==> src/rtl/bus_loader.sv <==
// ---------------------------------------------------------------------------
// bus_loader
// Bus initiator for the TRS-80 memory bus. While a session runs, the CPU is
// held off and this block drives Z80-style memory cycles into the
// address-decode / chip-select logic.
//   mode 0 (write/load): bytes from the s_* download channel are written to
//                        memory starting at base_addr.
//   mode 1 (read/verify): memory is read back and streamed out on m_*.
// In both modes checksum accumulates the sum mod 256 of every byte moved.
//
// Ports
//   clock, reset          system clock, synchronous active-high reset
//   start, mode           session start pulse, direction (sampled at start)
//   base_addr, length     first address and byte count (sampled at start)
//   s_data/s_valid/s_ready  write-mode source stream
//   m_data/m_valid/m_ready  read-mode sink stream
//   bus_mreq_n/wr_n/rd_n  active-low memory request and strobes
//   bus_addr, bus_dout    bus address and write data
//   bus_din               read data from the chip-select mux
//   cpu_hold, busy        high for the whole session
//   done                  one-clock pulse at the end of a session
//   checksum              running byte sum of the current/last session
// ---------------------------------------------------------------------------
module bus_loader #(
  parameter int ACCESS_CYCLES = 3,
  parameter int ADDR_W        = 16
) (
  input  logic              clock,
  input  logic              reset,
  input  logic              start,
  input  logic              mode,
  input  logic [ADDR_W-1:0] base_addr,
  input  logic [15:0]       length,
  input  logic [7:0]        s_data,
  input  logic              s_valid,
  output logic              s_ready,
  output logic [7:0]        m_data,
  output logic              m_valid,
  input  logic              m_ready,
  output logic              bus_mreq_n,
  output logic              bus_wr_n,
  output logic              bus_rd_n,
  output logic [ADDR_W-1:0] bus_addr,
  output logic [7:0]        bus_dout,
  input  logic [7:0]        bus_din,
  output logic              cpu_hold,
  output logic              busy,
  output logic              done,
  output logic [7:0]        checksum
);

  typedef enum logic [2:0] {
    ST_IDLE    = 3'd0,
    ST_FETCH   = 3'd1,
    ST_ACCESS  = 3'd2,
    ST_DELIVER = 3'd3,
    ST_RELEASE = 3'd4,
    ST_DONE    = 3'd5
  } state_t;

  // Strobe counter terminal value: strobes are low for counts 0..ACC_LAST.
  localparam logic [3:0]        ACC_LAST = 4'(ACCESS_CYCLES - 1);
  localparam logic [ADDR_W-1:0] ADDR_ONE = ADDR_W'(1);

  state_t      state_r;
  logic        mode_r;
  logic [15:0] remaining_r;
  logic [3:0]  acc_cnt_r;

  // Source is only accepted while waiting for a write byte.
  assign s_ready = (state_r == ST_FETCH) && (mode_r == 1'b0);

  // Session sequencer: state, bus cycle outputs, stream outputs and checksum.
  always_ff @(posedge clock) begin
    if (reset) begin
      state_r     <= ST_IDLE;
      mode_r      <= 1'b0;
      remaining_r <= 16'd0;
      acc_cnt_r   <= 4'd0;
      bus_mreq_n  <= 1'b1;
      bus_wr_n    <= 1'b1;
      bus_rd_n    <= 1'b1;
      bus_addr    <= '0;
      bus_dout    <= 8'd0;
      m_data      <= 8'd0;
      m_valid     <= 1'b0;
      cpu_hold    <= 1'b0;
      busy        <= 1'b0;
      done        <= 1'b0;
      checksum    <= 8'd0;
    end else begin
      done <= 1'b0;
      case (state_r)
        ST_IDLE: begin
          // busy still high here means the done pulse is showing; the
          // session ends on this clock and start stays ignored until then.
          if (busy) begin
            busy     <= 1'b0;
            cpu_hold <= 1'b0;
          end else if (start) begin
            mode_r      <= mode;
            bus_addr    <= base_addr;
            remaining_r <= length;
            checksum    <= 8'd0;
            busy        <= 1'b1;
            cpu_hold    <= 1'b1;
            state_r     <= (length == 16'd0) ? ST_DONE : ST_FETCH;
          end
        end
        ST_FETCH: begin
          // Address has been stable since IDLE/RELEASE, so strobes may fall
          // on the transition into ACCESS.
          if (mode_r) begin
            bus_mreq_n <= 1'b0;
            bus_rd_n   <= 1'b0;
            acc_cnt_r  <= 4'd0;
            state_r    <= ST_ACCESS;
          end else if (s_valid) begin
            bus_dout   <= s_data;
            checksum   <= checksum + s_data;
            bus_mreq_n <= 1'b0;
            bus_wr_n   <= 1'b0;
            acc_cnt_r  <= 4'd0;
            state_r    <= ST_ACCESS;
          end
        end
        ST_ACCESS: begin
          if (acc_cnt_r == ACC_LAST) begin
            bus_mreq_n <= 1'b1;
            bus_wr_n   <= 1'b1;
            bus_rd_n   <= 1'b1;
            if (mode_r) begin
              m_data   <= bus_din;
              checksum <= checksum + bus_din;
              m_valid  <= 1'b1;
              state_r  <= ST_DELIVER;
            end else begin
              state_r  <= ST_RELEASE;
            end
          end else begin
            acc_cnt_r <= acc_cnt_r + 4'd1;
          end
        end
        ST_DELIVER: begin
          if (m_ready) begin
            m_valid <= 1'b0;
            state_r <= ST_RELEASE;
          end
        end
        ST_RELEASE: begin
          bus_addr    <= bus_addr + ADDR_ONE;
          remaining_r <= remaining_r - 16'd1;
          state_r     <= (remaining_r == 16'd1) ? ST_DONE : ST_FETCH;
        end
        ST_DONE: begin
          done    <= 1'b1;
          state_r <= ST_IDLE;
        end
        default: begin
          bus_mreq_n <= 1'b1;
          bus_wr_n   <= 1'b1;
          bus_rd_n   <= 1'b1;
          m_valid    <= 1'b0;
          state_r    <= ST_IDLE;
        end
      endcase
    end
  end

endmodule

==> config.mk <==
export PLATFORM = ihp-sg13g2
export DESIGN_NAME = bus_loader
export DESIGN_NICKNAME = d
export VERILOG_FILES = /design/src/rtl/bus_loader.sv
export SDC_FILE = /design/constraint.sdc
export NUM_CORES = 1
export LEC_CHECK = 0
export BUFFER_PORTS_ARGS = -buffer_cell sg13g2_buf_2
export CORE_MARGIN = 20
export CORE_UTILIZATION = 57
export CTS_BUF_LIST = sg13g2_buf_4 sg13g2_buf_8
export CTS_CLUSTER_DIAMETER = 150
export DETAILED_ROUTE_END_ITERATION = 8
export PLACE_DENSITY = 0.83
export SLEW_MARGIN = 20
export SYNTH_ARGS = -nofsm -noshare
export SYNTH_HDL_FRONTEND = slang
export SYNTH_SLANG_ARGS = --single-unit
==> constraint.sdc <==
create_clock -name clock -period 2.05 [get_ports clock]
set_clock_uncertainty 0.1 [all_clocks]
set_input_delay 0.205 -clock clock [delete_from_list [all_inputs] [get_ports clock]]
set_output_delay 0.205 -clock clock [all_outputs]
set_load 0.05 [all_outputs]
==> impl_metrics.json, run 1 <==
{
  "dp_hpwl_mm": 15.7,
  "wl_mm": 20.5,
  "synth_area_um2": 8190,
  "synth_seq_area_share": 0.425,
  "synthesis.area_per_instance_um2": 14.0,
  "synth_top_flop_cell": "dfrbpq_1",
  "timing.setup.tns_ns": 0,
  "timing.final.setup_violations": 0,
  "die-area_um2": 25600,
  "failed_checks": "fanout limit",
  "critical_path.startpoint": "s_data[0]",
  "antenna_left": 0,
  "worst_setup_path_endpoint": "checksum[7]$_SDFFE_PP0P_",
  "clock_tree_from_tritoncts": "done",
  "worst_pin_slew_ns": 0.427,
  "dr_wl_metal4_mm": 1.25,
  "static-leakage-power_nw": 258,
  "clk_latency_ns": 0.33,
  "unrepaired_setup_endpoints_after_global_routing": "false",
  "clock-sinks": 71,
  "initialDrtViolationCount": 420,
  "floorplan.core_area_um2": 13600,
  "grt.overflow.total": 0,
  "place.gp.congestion": 0.523,
  "end_of_flow_core_utilization": 0.774,
  "route.metal3.wl_mm": 8.75,
  "crit_path_start_kind": "input port",
  "grt.total_usage": 0.107,
  "report.power.total_mw": 4.07,
  "layout_worst_path_cycle_share": 0.909,
  "cp-end-kind": "flop",
  "max_cap_viol_count": 0,
  "final-max-slew-violation-count": 0,
  "ir_drop_uv": 6700,
  "initial_utilization": 0.604,
  "clk_pin_slew_worst_paths_ns": 0.03,
  "io_pins": 102,
  "port_buffers": 101,
  "yosys_register_bits": 71,
  "rr_startpoint": "remaining_r[0]$_SDFFE_PP0P_",
  "die_height_um": 160,
  "tapcell.inserted": 0,
  "hold_path_class": "in -> reg",
  "syn-instance-count": 583,
  "wl_per_cell_um": 25.3,
  "drc_markers": 0,
  "root_buffer": "buf_4",
  "synth_warnings": 1,
  "final-hold-violation-count": 0,
  "timing.max_slew.rel_slack": 0.830,
  "tritoncts.num_buffers": 17,
  "crit_type": "in -> reg",
  "worst-endpoint-arrival_ns": 1.97,
  "critical_path_required_ns": 2.16,
  "total_number_of_vias": 5023,
  "clockBufferDepth": 2,
  "ant_diodes": 0,
  "timing.hold.worst.start": "base_addr[6]",
  "die_w_um": 160,
  "cts_htree_levels": 4,
  "ratio_of_cells_with_drive_above_1_in_the_final_layout": 0.162,
  "wire_length_of_the_first_global_routing_pass_mm": 32.2,
  "drtPass1Iterations": 4,
  "crit_path_max_fanout": 5,
  "finalNetCount": 857,
  "wl_metal2_mm": 10.5,
  "syn_to_final_growth_pct": 28.2,
  "timing.reg2reg.worst_path_depth": 8,
  "antenna_found_initial": 0,
  "synth.distinct_cells": 38,
  "fanout_violations": 1,
  "r2r-end": "remaining_r[14]$_SDFFE_PP0P_",
  "power_per_cell_area_nw_per_um2": 388,
  "grt_max_degree": 17,
  "timing.fmax_mhz": 537,
  "run_status": "complete, but fails checks",
  "worst-r2r-setup-slack_ns": 0.19,
  "rows": 30,
  "min_period_ns": 1.86,
  "routed_via_density": 6.20,
  "first_global_vias": 4893
}
## power by group
group          internal (mW)  switching, mW
clock network          0.600          0.400
registers               2.05         0.0931
logic                  0.307          0.614
## per-stage QoR
stage,hold WS (ns),cells,setup slack [ns],area [um2]
after detailed placement,0.189,755,0.264,9580
after floorplan,0.181,653,0.248,8700
after CTS,0.00328,810,0.238,10500
after global routing,0.00981,810,0.0739,10500
final,0.0215,810,0.187,10500
after global placement,0.174,755,0.338,9580
## logic make-up after synthesis
kind of cell	Yosys count	synth area share
and+or+nand+nor	242	0.258
muxes	10	0.0248
buffers and inverters	72	0.0634
other	1	0.000886
AOI/OAI and AO/OA	184	0.223
DFF	71	0.425
xor gates and xnor gates	3	0.00532
## worst max-delay path: stages
cell and delay (ns):
dlygate4sd3_1 0.34, buf_2 0.10, a22oi_1 0.10, nor3_1 0.18
a221oi_1 0.14, nand2b_1 0.20, a21o_1 0.17, and4_1 0.10
nor4_2 0.20, mux2_1 0.20, nand3_1 0.04
## cell usage in the layout, fill, tap and decap left out, drive strengths merged, types with 10 or more instances in the layout
| cell type | synthesis | routed |
|---|---|---|
| a21o | 11 | 11 |
| a21oi | 67 | 67 |
| a221oi | 16 | 16 |
| a22oi | 13 | 13 |
| buf | 47 | 166 |
| dfrbpq | 71 | 71 |
| dlygate4sd3 | 0 | 29 |
| inv | 25 | 34 |
| nand2 | 83 | 83 |
| nand3 | 23 | 23 |
| nor2 | 55 | 55 |
| nor3 | 18 | 18 |
| nor4 | 10 | 10 |
| o21ai | 77 | 77 |
| tiehi | 1 | 71 |
## sequential cells by signal (all words and copies together), names as in the netlist, 3 cells and up
signal	flops
acc_cnt_r	4
bus_addr	16
bus_dout	8
checksum	8
m_data	8
remaining_r	16
state_r	3
## cells in the mapped netlist (3+ instances only)
library cell  number  area share
buf_4              4      0.0071
inv_1             24       0.016
nand2_1           81       0.072
or3_1              4      0.0062
dfrbpq_1          71        0.42
nor2b_1            5      0.0055
or4_1              3      0.0053
a22oi_1           13       0.017
a21oi_1           66       0.073
a221oi_1          16       0.028
or2_1              7      0.0078
buf_2              6      0.0066
and2_1             9       0.010
nor2_2             4      0.0053
nor2_1            51       0.045
nand3_1           23       0.025
a21o_1            11       0.017
mux2_1             8       0.018
o21ai_1           77       0.085
and3_1             4      0.0062
and4_1             5      0.0089
nand2b_1           5      0.0055
nor3_1            17       0.019
nand4_1            8       0.011
buf_1             37       0.033
nor4_1             8       0.011
## cell type report
cell class / count / area [um2]
clock inverters: 9 / 49.0
fillers: 599 / 3060
flip-flops and latches: 71 / 3480
multi-input cells: 439 / 4180
inverters: 25 / 138
repair buffers: 178 / 1740
tie cells: 71 / 515
clock buffers: 17 / 392
## layer usage
layer / up-vias / global-route usage / share of wire
Metal5: - / 0 / 0.0016
Metal4: 5 / 0.00123 / 0.061
Metal3: 235 / 0.161 / 0.43
Metal2: 2299 / 0.281 / 0.51
Metal1: 2484 / - / -
## worst min-delay path by stage
| stage | endpoint | slack [ns] | cells after the start |
|---|---|---|---|
| after detailed placement | cpu_hold$_SDFFE_PP0P_ | 0.19 | 2 |
| after global routing | remaining_r[15]$_SDFFE_PP0P_ | 0.01 | 3 |
| after CTS | bus_addr[6]$_SDFFE_PP0P_ | 0.003 | 3 |
| after floorplan | remaining_r[11]$_SDFFE_PP0P_ | 0.18 | 2 |
| after global placement | cpu_hold$_SDFFE_PP0P_ | 0.17 | 2 |
| final | bus_addr[6]$_SDFFE_PP0P_ | 0.02 | 3 |
## repair_timing
action                     in CTS  in global routing
hold endpoints to repair       29                  0
setup buffers                   0                  0
resized for setup               0                  0
setup endpoints to repair       0                  0
hold buffers                   29                  0
Note: power is estimated with default switching activity, not from simulation.
==> inputs of run 2 (changes only) <==
Settings changed: BUFFER_PORTS_ARGS -buffer_cell sg13g2_buf_2 to not set, CORE_UTILIZATION 57 to 65, DONT_BUFFER_PORTS set to 1, PLACE_DENSITY 0.83 to 0.84.
==> run 2 against run 1 <==
The run still ends with fanout limit unresolved. Clock power about the same. Wire length up 6.4%. Fmax fell by 6.3%. Power down 0.23%. First-iteration DRC count grew 31%. Cell count fell by 7.4%. Global-route usage grew 1.7 points. Via count is 1.1% higher. Core utilization rose by 7.9 points. Sequential share of layout area up 1.3 points. Worst setup slack got worse by 0.12 ns.
==> impl_metrics.json, run 2 (synthesis results as in run 1) <==
{
  "ratio_of_cells_with_drive_above_1_in_the_final_layout": 0.0413,
  "die_height_um": 152,
  "clock_tree_from_tritoncts": "done",
  "die-area_um2": 23200,
  "mostFrequentLayoutCell": "nand2_1",
  "fanout_violations": 1,
  "run_status": "complete, but fails checks",
  "tritoncts.num_buffers": 17,
  "final-hold-violation-count": 0,
  "hold-path-cell-count": 3,
  "grt.overflow.total": 0,
  "routed_via_density": 6.77,
  "worst-r2r-setup-slack_ns": 0.06,
  "final_design_area_no_fill_um2": 10100,
  "crit_path_start_kind": "flop",
  "dp_hpwl_mm": 14.3,
  "total_number_of_vias": 5076,
  "clk_pin_slew_worst_paths_ns": 0.03,
  "critical_path_required_ns": 2.17,
  "final-max-slew-violation-count": 0,
  "place.gp.congestion": 0.583,
  "max_cap_viol_count": 0,
  "hold_path_class": "in -> reg",
  "root_buffer": "buf_4",
  "unrepaired_setup_endpoints_after_global_routing": "false",
  "power_per_cell_area_nw_per_um2": 402,
  "cp-end-kind": "flop",
  "first_global_vias": 4773,
  "wire_length_of_the_first_global_routing_pass_mm": 33.0,
  "timing.final.setup_violations": 0,
  "timing.fmax_mhz": 503,
  "cts.repair_timing.setup_buffer_count": 0,
  "wl_per_cell_um": 29.1,
  "cts-resized-gates": 0,
  "layout.cells.most_common_list": "81 x nand2_1, 77 x o21ai_1, 71 x dfrbpq_1, 71 x tiehi, 66 x a21oi_1",
  "cts_htree_levels": 4,
  "cp_cell_sequence": "nor2b_1, o21ai_1, buf_1, a21oi_1, o21ai_1, a21oi_1, dlygate4sd3_1",
  "finalNetCount": 797,
  "clock-sinks": 71,
  "timing.setup.tns_ns": 0,
  "grt_max_degree": 57,
  "rr_startpoint": "busy$_SDFFE_PP0P_",
  "floorplan.core_area_um2": 11800,
  "antenna_found_initial": 0,
  "slowest_stage": "dlygate4sd3_1",
  "hold_path_end": "bus_addr[15]$_SDFFE_PP0P_",
  "ir_drop_uv": 12800,
  "initialDrtViolationCount": 552,
  "worst_path_largest_cell_delay_ns": 0.41,
  "crit_type": "reg -> reg",
  "timing.hold.worst.start": "base_addr[15]",
  "rows": 28,
  "antenna_left": 0,
  "drc_markers": 0,
  "ant_diodes": 0,
  "clockBufferDepth": 2,
  "tapcell.inserted": 0,
  "io_pins": 102,
  "largest_registers": "bus_addr (16), remaining_r (16)",
  "wl_mm": 21.8,
  "detailed_place.area_um2": 8710,
  "crit_path_max_fanout": 7,
  "port_buffers": 0,
  "failed_checks": "fanout limit",
  "grt.total_usage": 0.124,
  "die_w_um": 152,
  "syn_to_final_growth_pct": 23.4,
  "timing.reg2reg.worst_path_depth": 7,
  "min_period_ns": 1.99,
  "drtPass1Iterations": 4,
  "clk_latency_ns": 0.34,
  "layout_worst_path_cycle_share": 0.969,
  "worst_pin_slew_ns": 0.409,
  "worst-endpoint-arrival_ns": 2.10,
  "static-leakage-power_nw": 182,
  "initial_utilization": 0.692,
  "timing.max_slew.rel_slack": 0.837,
  "num-fill-cells": 421,
  "r2r-end": "bus_addr[2]$_SDFFE_PP0P_"
}
==> run 2: cell types whose count changed in the layout (fill, tap and decap cells not counted) <==
cell | before | now
dlygate4sd3_1 | 29 | 54
buf_2 | 101 | 1
buf_1 | 48 | 63
==> run 2: where the power goes <==
group          switching (mW)  total, mW  internal, mW
Sequential              0.195       2.25          2.05
Combinational           0.513      0.792         0.279
Clock                   0.417       1.02         0.601
Total                    1.13       4.06          2.93
==> run 2: per-stage QoR <==
step                utilization  instances  hold WS, ns  total power [mW]  setup WS [ns]
floorplan                     -        653        0.181              2.76          0.248
global placement          0.736        660        0.187              2.89          0.349
detailed placement        0.736        660        0.191              2.92          0.256
CTS                       0.846        739      0.00255              4.00          0.141
global route              0.854        750      0.00647              4.19        0.00351
finish                    0.854        750       0.0155              4.06         0.0626
==> run 2: critical path, delay by kind of cell, from the launching register on <==
family          cells  cell delay [ns]
flops               1             0.37
simple gates        1             0.15
compound gates      4             0.62
buf+inv             2             0.63
==> run 2: area by class of cell <==
cell class | instances | area (um2) | area share
Multi-Input combinational cell | 439 | 4180 | 0.414
Sequential cell | 71 | 3480 | 0.344
Timing Repair Buffer | 118 | 1350 | 0.133
Tie cell | 71 | 515 | 0.0510
Clock buffer | 17 | 392 | 0.0388
Inverter | 25 | 138 | 0.0136
Clock inverter | 9 | 49.0 | 0.00485
==> run 2: worst max path at each step <==
stage / from / end / depth (start not counted)
after detailed placement: state_r[2]$_SDFFE_PP0P_ / checksum[7]$_SDFFE_PP0P_ / 10
after CTS: busy$_SDFFE_PP0P_ / bus_addr[2]$_SDFFE_PP0P_ / 7
after floorplan: bus_addr[0]$_SDFFE_PP0P_ / bus_addr[12]$_SDFFE_PP0P_ / 12
after global placement: state_r[2]$_SDFFE_PP0P_ / checksum[7]$_SDFFE_PP0P_ / 10
final: busy$_SDFFE_PP0P_ / bus_addr[2]$_SDFFE_PP0P_ / 7
after global routing: busy$_SDFFE_PP0P_ / bus_addr[2]$_SDFFE_PP0P_ / 7
==> run 2: repair_timing <==
action / CTS / global route
hold buffers: 53 / 1
endpoints found under the hold margin: 69 / 1
endpoints found under the setup margin: 0 / 0
==> run 2: metal layers <==
metal   share of wire  wire length, um  GRT usage  up-vias
Metal1              -                -          -     2365
Metal2           0.49            10700      0.317     2389
Metal3           0.43             9400      0.191      317
Metal4          0.079             1730    0.00393        5
Metal5         0.0011               25          0        -
==> inputs of run 3 (changes only) <==
Settings changed: CORE_UTILIZATION 65 to 30, PLACE_DENSITY 0.84 to not set.
==> run 3 against run 2 <==
The flow still finishes with violations (fanout limit). Sequential share of layout area up 1.8 points. Via count decreased by 8.7%. Register-to-register slack improved by 0.16 ns. Core utilization decreased by 49 points. Critical path depth grew 3. Sequential power is essentially flat. Global-route usage down 5.9 points. Non-clock buffer count down 33. Critical endpoint is now checksum[7]$_SDFFE_PP0P_.
==> impl_metrics.json, run 3 (synthesis results as in run 1) <==
{
  "syn_to_final_growth_pct": 17.2,
  "worst-r2r-setup-slack_ns": 0.23,
  "tritoncts.num_buffers": 17,
  "run_status": "complete, but fails checks",
  "ir_drop_uv": 4930,
  "wire_length_of_the_first_global_routing_pass_mm": 31.1,
  "power_per_cell_area_nw_per_um2": 415,
  "ant_diodes": 0,
  "rr_startpoint": "state_r[2]$_SDFFE_PP0P_",
  "critical_path_required_ns": 2.06,
  "timing.hold.worst.start": "base_addr[1]",
  "initialDrtViolationCount": 301,
  "cp-end-kind": "flop",
  "min_period_ns": 1.82,
  "drtPass1Iterations": 4,
  "finalNetCount": 764,
  "routed_via_density": 6.46,
  "clk_pin_slew_worst_paths_ns": 0.03,
  "wl_per_cell_um": 28.7,
  "timing.reg2reg.worst_path_depth": 10,
  "unrepaired_setup_endpoints_after_global_routing": "false",
  "place.gp.congestion": 0.488,
  "tapcell.inserted": 0,
  "timing.max_slew.rel_slack": 0.846,
  "rows": 42,
  "cts-resized-gates": 0,
  "antenna_found_initial": 0,
  "cts_htree_levels": 4,
  "timing.fmax_mhz": 548,
  "root_buffer": "buf_8",
  "grt_max_degree": 50,
  "failed_checks": "fanout limit",
  "clk_latency_ns": 0.23,
  "grt.overflow.total": 0,
  "final-hold-violation-count": 0,
  "timing.final.setup_violations": 0,
  "end_of_flow_core_utilization": 0.367,
  "dp_hpwl_mm": 15.5,
  "die_w_um": 205,
  "largest_registers": "bus_addr (16), remaining_r (16)",
  "hold_path_class": "in -> reg",
  "clock-sinks": 71,
  "hold-path-cell-count": 2,
  "timing.setup.tns_ns": 0,
  "ratio_of_cells_with_drive_above_1_in_the_final_layout": 0.0446,
  "first_global_vias": 4532,
  "layout.cells.most_common_list": "81 x nand2_1, 77 x o21ai_1, 71 x dfrbpq_1, 71 x tiehi, 66 x a21oi_1",
  "port_buffers": 0,
  "mostFrequentLayoutCell": "nand2_1",
  "static-leakage-power_nw": 1060,
  "r2r-end": "checksum[7]$_SDFFE_PP0P_",
  "final-max-slew-violation-count": 0,
  "drc_markers": 0,
  "antenna_left": 0,
  "dr_wl_metal4_um": 742,
  "clock_tree_from_tritoncts": "done",
  "io_pins": 102,
  "grt.total_usage": 0.0652,
  "worst-endpoint-arrival_ns": 1.84,
  "wl_mm": 20.6,
  "fanout_violations": 1,
  "worst_pin_slew_ns": 0.386,
  "hold_path_end": "bus_addr[1]$_SDFFE_PP0P_",
  "clockBufferDepth": 2,
  "wl_metal2_mm": 10.8,
  "max_cap_viol_count": 0,
  "layout_worst_path_cycle_share": 0.890,
  "crit_type": "reg -> reg",
  "floorplan.core_area_um2": 26100,
  "crit_path_start_kind": "flop",
  "total_number_of_vias": 4635,
  "initial_utilization": 0.313,
  "die-area_um2": 42100,
  "crit_path_max_fanout": 8,
  "route.metal3.wl_mm": 9.07,
  "die_height_um": 205
}
==> run 3: cell count changes in the layout (fill, tap and decap cells not counted) <==
| cell | change |
|---|---|
| dlygate4sd3_1 | -32 |
| buf_1 | -2 |
| buf_8 | +2 |
| buf_4 | -1 |
==> run 3: through the flow <==
step | worst slack (ns) | hold slack (ns) | total power [mW] | instances | area, um2
final | 0.226 | 0.0239 | 3.99 | 717 | 9600
after global routing | 0.0957 | 0.0117 | 4.16 | 717 | 9600
after CTS | 0.0810 | 0.00956 | 4.00 | 708 | 9530
after detailed placement | 0.251 | 0.197 | 2.92 | 660 | 8730
after global placement | 0.324 | 0.193 | 2.92 | 660 | 8730
after floorplan | 0.248 | 0.181 | 2.76 | 653 | 8700
==> run 3: how the worst max path moves through the flow <==
stage               slack (ns)                     start  cells past startpoint                         to
finish                    0.23   state_r[2]$_SDFFE_PP0P_                     10   checksum[7]$_SDFFE_PP0P_
floorplan                 0.25  bus_addr[0]$_SDFFE_PP0P_                     12  bus_addr[12]$_SDFFE_PP0P_
global route               0.1   state_r[2]$_SDFFE_PP0P_                     10   checksum[7]$_SDFFE_PP0P_
detailed placement        0.25   state_r[0]$_SDFFE_PP0P_                     10   checksum[7]$_SDFFE_PP0P_
CTS                       0.08   state_r[0]$_SDFFE_PP0P_                      8     m_data[7]$_SDFFE_PP0P_
global placement          0.32   state_r[0]$_SDFFE_PP0P_                     10   checksum[7]$_SDFFE_PP0P_
==> run 3: layer usage <==
metal | vias up | global-route usage | share of wire
Metal1 | 2300 | - | -
Metal2 | 2185 | 0.165 | 0.52
Metal3 | 150 | 0.102 | 0.44
Metal4 | 0 | 0 | 0.036
Metal5 | - | 0 | 0
==> run 3: area by class of cell <==
type                       instances  area (um2)
clock buffer                      17         401
clock inverter                     9        49.0
fill                            1732       16500
inverter                          25         138
multi-input combinational        439        4180
sequential                        71        3480
tie                               71         515
timing repair buffer              85         835
==> run 3: worst max-delay path, stage by stage (launching register included) <==
cell and delay (ns):
dfrbpq_1 0.22, nor2_2 0.12, nand2_2 0.14, buf_1 0.16, mux2_1 0.19, nand2_1 0.10
o21ai_1 0.16, nor3_1 0.07, nor4_2 0.18, mux2_1 0.20, nand3_1 0.04
==> run 3: report_power, final <==
group | switching [mW] | total (mW) | internal, mW
clock network | 0.414 | 1.03 | 0.616
registers | 0.178 | 2.23 | 2.06
logic | 0.482 | 0.724 | 0.242
total | 1.07 | 3.99 | 2.91
==> run 3: what timing repair did <==
item | in CTS | in global routing
setup buffers | 0 | 1
endpoints found under the setup margin | 0 | 1
endpoints found under the hold margin | 50 | 0
hold buffers | 22 | 0
